## src/rtl/mips_core_pkg.sv

```systemverilog
// mips_core_pkg: shared core types, including active-list entry and FSM encodings.
package mips_core_pkg;
  typedef logic [5:0] PhysReg;
  localparam int ACTIVE_LIST_DEPTH = 32;
  typedef logic [$clog2(ACTIVE_LIST_DEPTH)-1:0] ActiveListTag;
  typedef struct packed {
    logic       valid;
    logic       done;
    logic [4:0] logical_reg;
    PhysReg     prev_preg;
    PhysReg     new_preg;
  } ActiveListEntry;
  typedef enum logic {AL_IDLE, AL_ROLLBACK} ActiveListState;
endpackage

```

## src/rtl/active_list.sv

```systemverilog
// active_list: in-order retire buffer with serial youngest-first rollback on flush.
module active_list
  import mips_core_pkg::*;
#(
  parameter int DEPTH = ACTIVE_LIST_DEPTH,
  localparam int TW = $clog2(DEPTH)
) (
  input  logic          clk,
  input  logic          rst_n,
  input  logic          alloc_valid,
  output logic          alloc_ready,
  input  logic [4:0]    alloc_logical_reg,
  input  logic [5:0]    alloc_prev_preg,
  input  logic [5:0]    alloc_new_preg,
  output logic [TW-1:0] alloc_tag,
  input  logic          complete_valid,
  input  logic [TW-1:0] complete_tag,
  output logic          free_valid,
  output logic [5:0]    free_register,
  input  logic          flush,
  output logic          rollback_valid,
  output logic [4:0]    rollback_logical_reg,
  output logic [5:0]    rollback_prev_preg,
  output logic [5:0]    rollback_new_preg,
  output logic          rollback_done
);
  ActiveListState state, state_next;
  ActiveListEntry mem [DEPTH];
  logic [TW:0]   head, tail;
  logic [TW-1:0] head_idx, tail_idx, last_idx;
  logic          empty, full, do_alloc;
  assign head_idx = head[TW-1:0];
  assign tail_idx = tail[TW-1:0];
  assign last_idx = tail_idx - 1'b1;
  assign empty    = head == tail;
  assign full     = (head_idx == tail_idx) && (head[TW] != tail[TW]);
  assign do_alloc = alloc_valid && alloc_ready;
  assign alloc_tag = tail_idx;
  assign free_register = mem[head_idx].prev_preg;
  always_comb begin
    alloc_ready    = state == AL_IDLE && !full && !flush;
    free_valid     = state == AL_IDLE && !empty && mem[head_idx].done && !flush;
    rollback_valid = state == AL_ROLLBACK && !empty;
    rollback_done  = state == AL_ROLLBACK && empty;
    rollback_logical_reg = rollback_valid ? mem[last_idx].logical_reg : '0;
    rollback_prev_preg   = rollback_valid ? mem[last_idx].prev_preg : '0;
    rollback_new_preg    = rollback_valid ? mem[last_idx].new_preg : '0;
    state_next = state == AL_IDLE ? (flush ? AL_ROLLBACK : AL_IDLE)
                                  : (empty ? AL_IDLE : AL_ROLLBACK);
  end
  always_ff @(posedge clk or negedge rst_n) begin
    if (!rst_n) state <= AL_IDLE;
    else state <= state_next;
  end
  // Squash/retire clears are ordered after complete so a same-cycle complete cannot revive an entry.
  always_ff @(posedge clk or negedge rst_n) begin
    if (!rst_n) begin
      head <= '0;
      tail <= '0;
      for (int i = 0; i < DEPTH; i++) mem[i] <= '0;
    end else begin
      if (complete_valid && mem[complete_tag].valid) mem[complete_tag].done <= 1'b1;
      if (do_alloc) begin
        mem[tail_idx] <= '{valid: 1'b1, done: 1'b0, logical_reg: alloc_logical_reg,
                           prev_preg: alloc_prev_preg, new_preg: alloc_new_preg};
        tail <= tail + 1'b1;
      end
      if (free_valid) begin
        mem[head_idx].valid <= 1'b0;
        mem[head_idx].done  <= 1'b0;
        head <= head + 1'b1;
      end
      if (rollback_valid) begin
        mem[last_idx].valid <= 1'b0;
        mem[last_idx].done  <= 1'b0;
        tail <= tail - 1'b1;
      end
    end
  end
endmodule

```

## config.mk

```make
export PLATFORM = ihp-sg13g2
export DESIGN_NAME = active_list
export DESIGN_NICKNAME = d
export VERILOG_FILES = /design/src/rtl/mips_core_pkg.sv /design/src/rtl/active_list.sv
export SDC_FILE = /design/constraint.sdc
export NUM_CORES = 1
export LEC_CHECK = 0
export BUFFER_PORTS_ARGS = -buffer_cell sg13g2_buf_2
export CORE_MARGIN = 20
export CORE_UTILIZATION = 50
export CTS_BUF_LIST = sg13g2_buf_4 sg13g2_buf_8
export DETAILED_ROUTE_END_ITERATION = 16
export GPL_TIMING_DRIVEN = 0
export PLACE_DENSITY = 0.73
export SKIP_CTS_REPAIR_TIMING = 1
export SYNTH_ARGS = -nofsm -noshare
export SYNTH_HDL_FRONTEND = slang
export SYNTH_SLANG_ARGS = --single-unit
export TNS_END_PERCENT = 50
```

## constraint.sdc

```tcl
create_clock -name clk -period 5.5 [get_ports clk]
set_clock_uncertainty 0.15 [all_clocks]
set_input_delay 1.65 -clock clk [delete_from_list [all_inputs] [get_ports clk]]
set_output_delay 1.65 -clock clk [all_outputs]
set_load 0.01 [all_outputs]
```

**Word-level counts from Yosys, hierarchy flattened**

Cells that the tools add are included.

- Bits in registers: 621
- Input bits: 27
- Logic and storage cells: 240

- $add $sub $neg: 4
- Order comparisons: 8
- Equality and inequality tests: 3
- Mux-type cells: 39
- Bitwise operators: 5
- Reductions and logical operators: 18

Operator list:

| kind | count |
|---|---|
| $bwmux W608 | 6 |
| $mux W608 | 4 |
| $demux W19 S5 | 6 |
| $bmux W19 S5 | 3 |
| $mux W19 | 5 |
| $mux W18 | 5 |
| $mux W17 | 2 |
| $ge A6 B6 Y1 const B | 4 |
| $lt A6 B1 Y1 const B | 4 |
| $mux W6 | 4 |
| $not A5 Y6 | 4 |
| $logic_and A1 B1 Y1 | 14 |
| $add A6 B1 Y6 const B | 2 |
| $eq A6 B6 Y1 | 1 |
| $sub A6 B1 Y6 const B | 1 |
| $eq A5 B5 Y1 | 1 |
| $mux W5 | 1 |
| $sub A5 B1 Y5 const B | 1 |
| $logic_not A1 Y1 | 3 |
| $mux W1 | 3 |
| $reduce_bool A2 Y1 | 1 |
| $ne A1 B1 Y1 | 1 |
| $not A1 Y1 | 1 |

**Longest topological paths before layout**

Gate-level depths: netlist of run 1.

- Depth in word-level cells: 15
- Mapped depth: 11
- Mapped depth without buffers: 7

**Least setup slack after synthesis of run 1**

OpenSTA, ideal clock, no wires.

- Kind: input port to output port
- Start point: input port flush
- End point: output port free_valid
- Arrival: 2,088 ps
- Data required time: 3,700 ps
- Path slack: 1,612 ps
- Stages: 4
- Cell sequence: or2_1 nor2_1 nand2_1 nor2_1

- Word-level cells in the longest chain between the ends: 2

Ends and longest elaborated chain:

| element | RTL line | text |
|---|---|---|
| from (decl) | active_list.sv:20 | `input logic flush,` |
| $logic_not A1 Y1 | active_list.sv:42 | `free_valid = state == AL_IDLE && !empty && mem[head_idx].done && !flush;` |
| $logic_and A1 B1 Y1 | active_list.sv:42 |  |
| to (decl) | active_list.sv:18 | `output logic free_valid,` |

No other way between the ends.

**Worst setup path after layout of run 1**

- Start point: register tail[1]
- End point: output port rollback_prev_preg[3]

- Word-level cells in the longest chain between the ends: 6

Ends and longest elaborated chain:

| element | RTL line | text |
|---|---|---|
| from (decl) | active_list.sv:29 | `logic [TW:0] head, tail;` |
| from (signal assigned) | active_list.sv:66 | `tail <= tail + 1'b1;` |
| from (signal assigned) | active_list.sv:76 | `tail <= tail - 1'b1;` |
| $sub A5 B1 Y5 | active_list.sv:34 | `assign last_idx = tail_idx - 1'b1;` |
| $not A5 Y6 (not written as such) | active_list.sv:46 | `rollback_prev_preg = rollback_valid ? mem[last_idx].prev_preg : '0;` |
| $bmux W19 S5 | active_list.sv:46 |  |
| $mux W17 (2 in a row) | - |  |
| $mux W6 * | active_list.sv:46 |  |
| to (decl) | active_list.sv:23 | `output logic [5:0] rollback_prev_preg,` |

Mark *: on every way between the ends. The rest lies on a longest branch, timed or not. The select of a mux whose other input is x is not followed.

==> results of run 1 <==
==> final timing paths <==
path                          start  cells after the start  slack (ns)                     to
setup / recovery            tail[1]                     13        0.19  rollback_prev_preg[3]
hold / removal             mem[492]                      2        0.14               mem[492]
setup reg to reg            tail[1]                     16        1.82               mem[523]
hold reg to reg            mem[492]                      2        0.14               mem[492]
max in group asynchronous     rst_n                      7        2.15               mem[431]
min in group asynchronous     rst_n                      4        1.96               mem[445]
==> per-stage QoR <==
step	cells	setup TNS [ns]	cell area (um^2)	hold slack, ns
finish	2787	0	62700	0.138
detailed placement	2689	0	60400	0.127
global route	2787	0	62700	0.149
global placement	2364	-2216.09	58000	0.124
CTS	2787	0	62700	0.138
floorplan	2328	0	57700	0.111
==> report_power, final <==
part / internal, W / total, W / switching, W
sequential: 0.00673 / 0.00691 / 0.000177
clock: 0.00131 / 0.00249 / 0.00117
combinational: 0.00238 / 0.00463 / 0.00226
total: 0.0104 / 0.0140 / 0.00361
==> per-layer routing <==
metal / share of wire / vias to the layer above
Metal5: 0.011 / -
Metal4: 0.10 / 118
Metal3: 0.46 / 1610
Metal2: 0.43 / 12100
Metal1: - / 10200
==> layout by cell type, fill, tap and decap left out, types with 26 or more instances in the layout <==
master and n:
buf_8 152, a21oi_1 104, nor3_1 30, buf_4 50, nand2_1 89, dfrbpq_1 621, a22oi_1 49, buf_2 105
inv_1 51, nand3_1 27, nor2_1 71, nand2b_1 26, mux2_1 583, a221oi_1 36, buf_1 425, o21ai_1 57
mux4_1 188
==> kinds of logic (layout without fill, tap and decap cells) <==
logic type / after synthesis / after routing / share of synthesized area
compound gates: 251 / 251 / 0.0447
xor+xnor: 20 / 20 / 0.00503
buf+inv: 331 / 790 / 0.0657
flops: 621 / 621 / 0.527
mux: 771 / 771 / 0.307
simple gates: 334 / 334 / 0.0501
==> registers in the layout, indices dropped and copies added, names as in the netlist <==
signal,flops
head,6
mem,608
state,1
tail,6
==> final cells by class <==
| class | instances | area (um^2) |
|---|---|---|
| Multi-Input combinational cell | 1376 | 23500 |
| Timing Repair Buffer | 361 | 2690 |
| Fill cell | 5699 | 51400 |
| Buffer | 276 | 3480 |
| Clock buffer | 98 | 2310 |
| Sequential cell | 621 | 30400 |
| Inverter | 55 | 310 |
==> worst register-to-register path: stages, from the launching register on <==
cell      delay [ns]
dfrbpq_1        0.20
buf_8           0.08
buf_1           0.24
xnor2_1         0.17
and3_1          0.19
a21oi_2         0.09
buf_8           0.09
buf_1           0.15
and3_2          0.15
buf_8           0.08
buf_1           0.19
nand2_1         0.10
buf_8           0.11
buf_1           0.49
buf_16          0.23
buf_1           0.55
mux2_1          0.30
==> impl_results.md, run 1 <==
* Status: finished, violations left
* Violations in the final reports: max-fanout violations
* Max incr delay on CP at 0.42 ns
* DRC violations left at 0
* Clk root buf: buf_8
* Synth Area per Inst at 24.8 um^2
* # clock sinks at 621
* Ant diodes at 0
* Inserted Clock Buffers at 95
* Mapped Cells at approximately 2300
* Metal3 GRT Util at 0.257
* Die H at 380 um
* Nets at 2813
* Vias in the first global route at 23400
* Number of buffer and inverter stages on the critical path at 9
* Worst slew pin tran at 0.719 ns
* PortBufs at 36
* Max-fanout violation count at 1
* Initial Utilization at 0.506
* Overall power at approximately 0.014 W
* Critical path type: reg -> out
* Worst Path Max Fanout at 8
* CP Capture Type: output port
* Initial antenna violation count at 2
* Period utilization at 0.966
* Syn Nets at about 2400
* First-pass GRT wire length at 234000 um
* Cell with the most instances after synthesis: dfrbpq_1
* Hold WC Path Type: reg -> reg
* Crit-path most repeated cell: buf_1
* Die ar. at around 140000 um^2
* Lkg Pwr at 3650 nW
* First-pass DRT Iterations at 5
* Drt initial violations at about 2400
* Crit-path cells: buf_8 > buf_1 > buf_4 > buf_1 > buf_2 > buf_1 > buf_2 > buf_1 > mux4_1 > nand2b_1 > nand4_1 > o21ai_1 > buf_2
* Layout Area Growth over Synthesis at 8.67%
* Final GP Congestion at 0.501
* PD cells at 224 nW/um^2
* Most Used Layer, Global Route: Metal2
* Unique masters post-synth at between 40 and 50
* Vias/cell at roughly 8.6
* Setup ws final at 0.185 ns
* IO Pins at slightly below 60
* Synthesized flop and latch total at slightly above 600
* Final min period at approximately 5.3 ns
* Register clock-pin slew on the reported worst setup and hold paths at 0.03 ns
* Arr. time, crit path at 3.51 ns
* Final hold violation count at 0
* Post-synth top area share at 0.527
* Metal4 Use GR at 0.0245
* Synthesis warning total at 1
* GR Metal2 Demand/Resource at 0.342
* Die X at 380 um
* Worst slack, placed at 0.561 ns
* Clock Path Buffers at 3
* Post-synth top cells: 621 x dfrbpq_1, 583 x mux2_1, 188 x mux4_1
* CORE AREA at 114000 um^2
* Metal2 Routed Length at 74500 um
* Max Clk Rate at 188 MHz
* Worst setup SP type: flip-flop
* Area leader, netlist: dfrbpq_1
* Worst EP required at 3.70 ns
* Synth top area cells: dfrbpq_1 53%, mux2_1 18%, mux4_1 12%
* Final ANT Viol Nets at 0
* DP HPWL at 131000 um
* H-tree depth at 4
* Slowest CP cell: buf_1
* Maximum VDD drop at 2.47 mV
* Family with the most delay on the worst path: buffers and inverters
* Sequential element share of the synthesized area at 0.527
* Remaining global-route overflow at 0
* # rows at 89
* Max Slew Vio Count at 0
* CTS tree: done
* Largest net degree at the start of global routing at 17
* Final Util at 0.549
* Vias at 24000
* Synth Flop Type: dfrbpq_1
* Post-Route WL at 174000 um
* Setup repair after global routing missed its margin: no
* Max Cap Violations at 0
* Wire length on Metal4 at 17800 um
* Relative slew slack at 0.713
* Share of cells above drive strength 1 at 0.120
* Mean routed wirelength per cell at 62.6 um
* Cell area after synthesis at 57700 um^2
* # Taps at 0
* Final setup violation count at 0
* Worst-Skew Late Latency at 0.39 ns
* DR WL Metal3 at 80100 um
* Tot GR Track Use at 0.154
No activity file was read; power rests on OpenSTA's default activity.
==> run 2, diff against run 1 <==
--- a/config.mk
+++ b/config.mk
@@ -7,11 +7,10 @@
 export LEC_CHECK = 0
 export BUFFER_PORTS_ARGS = -buffer_cell sg13g2_buf_2
 export CORE_MARGIN = 20
-export CORE_UTILIZATION = 50
-export CTS_BUF_LIST = sg13g2_buf_4 sg13g2_buf_8
+export CORE_UTILIZATION = 28
 export DETAILED_ROUTE_END_ITERATION = 16
 export GPL_TIMING_DRIVEN = 0
-export PLACE_DENSITY = 0.73
+export PLACE_DENSITY = 0.48
 export SKIP_CTS_REPAIR_TIMING = 1
 export SYNTH_ARGS = -nofsm -noshare
 export SYNTH_HDL_FRONTEND = slang
==> run 2 against run 1 <==
The flow still finishes with violations (max-fanout violations). Clock power grew 62%. Largest cell class unchanged. Sequential power hardly changed. Die area increased by 69%. Fmax up 1.9%. Non-clock buffer count fell by 1. Global-route usage down 4.9 points. Power is 12% higher. Combinational power rose by 4%. Sequential share of layout area shrank 1.6 points.
==> impl_results.md, run 2 (synthesized netlist as in run 1, its figures left out) <==
* Overall power at 0.0158 W (+12%)
* Worst-Skew Late Latency at 0.35 ns (-0.04 ns)
* First-pass DRT Iterations at 5 (unchanged)
* Arr. time, crit path at 3.41 ns (-0.10 ns)
* Reg area at 30400 um^2 (unchanged)
* Max incr delay on CP at 0.59 ns (+0.17 ns)
* H-tree depth at 4 (unchanged)
* Vias in the first global route at 23500 (+0.40%)
* DRC violations left at 0 (unchanged)
* Placed cells at 2688 (-0.037%)
* Most common cell after layout, fill and taps aside: dfrbpq_1
* Multi-input combinational cell area at 23500 um^2 (unchanged)
* Fill count at 12700 (+120%)
* Violations in the final reports: max-fanout violations
* DP HPWL at 153000 um (+17%)
* Final hold violation count at 0 (unchanged)
* Setup ws final at 0.285 ns (+0.100 ns)
* Max Slew Vio Count at 0 (unchanged)
* CP Capture Type: output port
* Nets at 2812 (-0.036%)
* PD cells at 243 nW/um^2 (+8.7%)
* Most frequent cells in the layout: 621 x dfrbpq_1, 583 x mux2_1, 421 x buf_1, 188 x mux4_1, 108 x buf_2
* Die X at 494 um (+30%)
* Remaining global-route overflow at 0 (unchanged)
* Status: finished, violations left
* Setup repair after global routing missed its margin: no
* Worst setup SP type: flip-flop
* Worst Path Max Fanout at 8 (unchanged)
* CORE AREA at 204000 um^2 (+79%)
* Crit-path cells: buf_8 > buf_1 > buf_2 > buf_4 > buf_1 > buf_2 > buf_1 > a21oi_1 > o21ai_1 > nand4_1 > o21ai_1 > buf_2
* Hold_ws at 0.138 ns (-0.000101 ns)
* Worst slew pin tran at 0.804 ns (+0.0851 ns)
* Inserted Clock Buffers at 95 (unchanged)
* Clk root buf: buf_16
* Initial antenna violation count at 2 (unchanged)
* Tot GR Track Use at 0.106 (-0.0486)
* Vias/cell at 8.34 (-3.2%)
* Maximum VDD drop at 4.54 mV (+84%)
* Largest register FFs at 608 (unchanged)
* Period utilization at 0.948 (-0.0182)
* # Taps at 0 (unchanged)
* Final GP Congestion at 0.482 (-3.9%)
* Ant diodes at 0 (unchanged)
* Lkg Pwr at 9160 nW (+150%)
* Largest Register: mem
* Final ANT Viol Nets at 0 (unchanged)
* Slowest CP cell: buf_1
* Register clock-pin slew on the reported worst setup and hold paths at 0.02 ns (about the same)
* Relative slew slack at 0.680 (-0.0339)
* Hold WC Path Type: reg -> reg
* IO Pins at 59 (unchanged)
* Mean routed wirelength per cell at 73.0 um (+17%)
* CTS tree: done
* Registers with the most flip-flops: mem: 608 flops, head: 6 flops, tail: 6 flops
* Post-route setup TNS at 0 ns (unchanged)
* Max Clk Rate at 192 MHz (+1.9%)
* Worst EP required at 3.70 ns (about the same)
* Share of cells above drive strength 1 at 0.121 (+0.00112)
* Vias at 23200 (-3.3%)
* Die ar. at 244000 um^2 (+69%)
* # clock sinks at 621 (unchanged)
* Die H at 494 um (+30%)
* Post-Route WL at 203000 um (+17%)
* Critical path type: reg -> out
* Final setup violation count at 0 (unchanged)
* Final min period at 5.21 ns (-0.100 ns)
* Finished Layout Cells at 2786 (-0.036%)
* Drt initial violations at 1844 (-22%)
* # rows at 119 (+34%)
* Layout Area Growth over Synthesis at 12.3%
* Largest net degree at the start of global routing at 17 (unchanged)
* Max Cap Violations at 0 (unchanged)
* First-pass GRT wire length at 265000 um (+13%)
* PortBufs at 36 (unchanged)
* Initial Utilization at 0.283 (-0.223)
* Clock Path Buffers at 3 (unchanged)
* Worst slack, placed at 0.284 ns (-0.277 ns)
* Max-fanout violation count at 1 (unchanged)
[run 2: cell count changes in the layout (fill, tap and decap cells not counted)]
cell / change
buf_1: -4
buf_2: +3
buf_16: +97
buf_8: -97
[run 2: worst paths after layout]
check / to / start / cells past startpoint / slack (ns)
min in group asynchronous: mem[553] / rst_n / 3 / 1.88
max in group asynchronous: mem[203] / rst_n / 6 / 2.33
setup reg to reg: mem[528] / tail[1] / 16 / 1.74
hold reg to reg: mem[416] / mem[416] / 2 / 0.14
hold / removal: mem[416] / mem[416] / 2 / 0.14
setup / recovery: rollback_prev_preg[3] / tail[0] / 12 / 0.29
[run 2: final cells by class]
cell class / count / area share
Buffer: 276 / 0.0537
Clock buffer: 98 / 0.0682
Inverter: 55 / 0.00479
Multi-Input combinational cell: 1376 / 0.363
Sequential cell: 621 / 0.469
Timing Repair Buffer: 360 / 0.0415
[run 2: metal layers]
| metal | part of all wire | routed length [um] | up-vias | global-route usage |
|---|---|---|---|---|
| Metal5 | 0.0043 | 880 | - | 0.000581 |
| Metal2 | 0.47 | 96400 | 12100 | 0.240 |
| Metal1 | - | - | 10200 | - |
| Metal4 | 0.053 | 10700 | 43 | 0.00834 |
| Metal3 | 0.47 | 95400 | 940 | 0.179 |
[run 2: worst max-delay path, delay by kind of cell, from the launching register on]
| family | cells | cell delay, ns |
|---|---|---|
| buffers and inverters | 8 | 2.17 |
| AOI/OAI and AO/OA | 3 | 0.58 |
| DFF | 1 | 0.19 |
| and+or+nand+nor | 1 | 0.14 |
[run 2: power breakdown]
group,internal [W],switching (W),total (W)
clock network,0.00258,0.00145,0.00403
logic,0.00239,0.00242,0.00481
registers,0.00675,0.000175,0.00692
total,0.0117,0.00404,0.0158
[run 2: through the flow]
stage	area, um^2	util
5_1_grt	64800	0.318
3_3_place_gp	58000	0.284
4_1_cts	64800	0.318
2_1_floorplan	57700	-
6_report	64800	0.318
3_5_place_dp	60400	0.296
==> run 3, diff against run 2 <==
--- a/config.mk
+++ b/config.mk
@@ -8,9 +8,9 @@
 export BUFFER_PORTS_ARGS = -buffer_cell sg13g2_buf_2
 export CORE_MARGIN = 20
 export CORE_UTILIZATION = 28
+export CTS_CLUSTER_DIAMETER = 80
 export DETAILED_ROUTE_END_ITERATION = 16
 export GPL_TIMING_DRIVEN = 0
-export PLACE_DENSITY = 0.48
 export SKIP_CTS_REPAIR_TIMING = 1
 export SYNTH_ARGS = -nofsm -noshare
 export SYNTH_HDL_FRONTEND = slang
==> run 3 against run 2 <==
The run still ends with max-fanout violations unresolved. Critical path depth stayed put. Worst hold slack worse by 0.0032 ns. Largest cell class unchanged. Register-to-register slack better by 0.15 ns. Via count is 0.91% higher. Non-clock buffer count is 2 higher. Fmax is 1.9% lower. Routed wire length is 9.8% lower. Combinational power is 2% lower. Power is 0.72% lower.
==> impl_results.md, run 3 (synthesized netlist as in run 1, its figures left out) <==
* Initial Utilization at 0.283 (unchanged)
* Multi-input combinational cell area at 23500 um^2 (unchanged)
* DRC violations left at 0 (unchanged)
* Remaining global-route overflow at 0 (unchanged)
* Inserted Clock Buffers at 96 (+1.1%)
* Worst Path Max Fanout at 8 (unchanged)
* Worst slack, placed at 0.442 ns (+0.158 ns)
* Mean routed wirelength per cell at 65.7 um (-10%)
* # rows at 119 (unchanged)
* CP Capture Type: output port
* Critical R2R Launch: tail[0]
* # Taps at 0 (unchanged)
* PortBufs at 36 (unchanged)
* Die H at 494 um (unchanged)
* Placed Area at 60400 um^2 (about the same)
* Violations in the final reports: max-fanout violations
* Hold Crit Start: mem[454]
* Worst setup SP type: flip-flop
* Status: finished, violations left
* Max Slew Vio Count at 0 (unchanged)
* Relative slew slack at 0.678 (-0.00141)
* Vias/cell at 8.39 (+0.58%)
* Arr. time, crit path at 3.52 ns (+0.11 ns)
* Finished Cell Area at 64900 um^2 (about the same)
* Final hold violation count at 0 (unchanged)
* Setup repair after global routing missed its margin: no
* CORE AREA at 204000 um^2 (unchanged)
* Final ANT Viol Nets at 0 (unchanged)
* Post-Route WL at 184000 um (-9.8%)
* Clock Path Buffers at 3 (unchanged)
* WHS Endpoint: mem[454]
* Share of cells above drive strength 1 at 0.119 (-0.00178)
* Largest Register: mem
* Setup crit start: tail[0]
* Final GP Congestion at 0.487 (+1.0%)
* Most common cell after layout, fill and taps aside: dfrbpq_1
* Max Clk Rate at 188 MHz (-1.9%)
* H-tree depth at 4 (unchanged)
* Final setup violation count at 0 (unchanged)
* Worst-Skew Late Latency at 0.34 ns (about the same)
* Reg area at 30400 um^2 (unchanged)
* Initial antenna violation count at 4 (+2)
* R2R setup slack at 1.89 ns (+0.15 ns)
* Maximum VDD drop at 4.04 mV (-11%)
* Largest net degree at the start of global routing at 17 (unchanged)
* Drt initial violations at 1982 (+7.5%)
* Tot GR Track Use at 0.0951 (-0.0105)
* Largest register FFs at 608 (unchanged)
* Most frequent cells in the layout: 621 x dfrbpq_1, 583 x mux2_1, 428 x buf_1, 188 x mux4_1, 104 x a21oi_1
* Vias in the first global route at 23300 (-0.86%)
* Worst EP required at 3.70 ns (about the same)
* Worst slew pin tran at 0.807 ns (+0.00353 ns)
* Register clock-pin slew on the reported worst setup and hold paths at 0.02 ns (about the same)
* Layout Area Growth over Synthesis at 12.4% (about the same)
* Overall power at 0.0157 W (-0.72%)
* Max Cap Violations at 0 (unchanged)
* Die X at 494 um (unchanged)
* Registers with the most flip-flops: mem: 608 flops, head: 6 flops, tail: 6 flops
* First-pass DRT Iterations at 5 (unchanged)
* Vias at 23500 (+0.91%)
* Clk root buf: buf_16
* Max-fanout violation count at 1 (unchanged)
* Lkg Pwr at 9170 nW (+0.10%)
* # clock sinks at 621 (unchanged)
* Die ar. at 244000 um^2 (unchanged)
* Critical path type: reg -> out
* PD cells at 241 nW/um^2 (-0.82%)
* WHS Path Cells at 2 (unchanged)
* Setup ws final at 0.184 ns (-0.101 ns)
* Fill count at 12600 (-0.63%)
* Worst Reg2Reg Path Length in Cells at 16 (unchanged)
* First-pass GRT wire length at 243000 um (-8.4%)
* Final min period at 5.32 ns (+0.101 ns)
* Reg2reg end: mem[367]
* Hold WC Path Type: reg -> reg
* IO Pins at 59 (unchanged)
* DP HPWL at 137000 um (-11%)
* Period utilization at 0.966 (+0.0183)
* Nets at 2815 (+0.11%)
* CTS tree: done
[run 3: worst max path at each step]
stage / end / slack (ns) / depth (start not counted)
6_report: rollback_new_preg[1] / 0.18 / 12
2_1_floorplan: free_valid / 1.61 / 4
5_1_grt: rollback_new_preg[1] / 0.006 / 12
3_3_place_gp: mem[324] / -4.40 / 1
4_1_cts: rollback_prev_preg[2] / 0.02 / 13
3_5_place_dp: rollback_prev_preg[2] / 0.44 / 13
[run 3: final cells by class]
type,instances,share of cell area
Clock inverter,5,0.000419
Multi-Input combinational cell,1376,0.362
Antenna cell,1,0.0000839
Sequential cell,621,0.469
Buffer,276,0.0537
Inverter,55,0.00478
Clock buffer,99,0.0685
Timing Repair Buffer,362,0.0415
[run 3: report_power, final]
group / total, W / switching (W) / internal [W]
Sequential: 0.00693 / 0.000177 / 0.00675
Clock: 0.00402 / 0.00142 / 0.00259
Combinational: 0.00470 / 0.00232 / 0.00238
Total: 0.0157 / 0.00392 / 0.0117
[run 3: metrics by stage]
stage	hold WS, ns	instances	setup TNS (ns)	util
CTS	0.132	2794	0	0.318
detailed placement	0.125	2690	0	0.296
floorplan	0.111	2328	0	-
global placement	0.125	2364	-2453.76	0.284
finish	0.134	2795	0	0.318
global route	0.144	2795	0	0.318
[run 3: critical path, cell delays in order (launching register included)]
cell	delay [ns]
dfrbpq_1	0.20
buf_8	0.08
buf_1	0.21
buf_2	0.24
buf_2	0.18
buf_1	0.43
buf_2	0.32
buf_1	0.51
mux4_1	0.23
mux2_1	0.15
a22oi_1	0.11
nor3_1	0.33
buf_2	0.18
[run 3: metal layers]
metal | GRT usage | vias up | part of all wire | wire length (um)
Metal5 | 0.000926 | - | 0.0061 | 1120
Metal4 | 0.00985 | 87 | 0.074 | 13700
Metal3 | 0.164 | 1301 | 0.48 | 87300
Metal2 | 0.210 | 11900 | 0.44 | 81400
Metal1 | - | 10200 | - | -
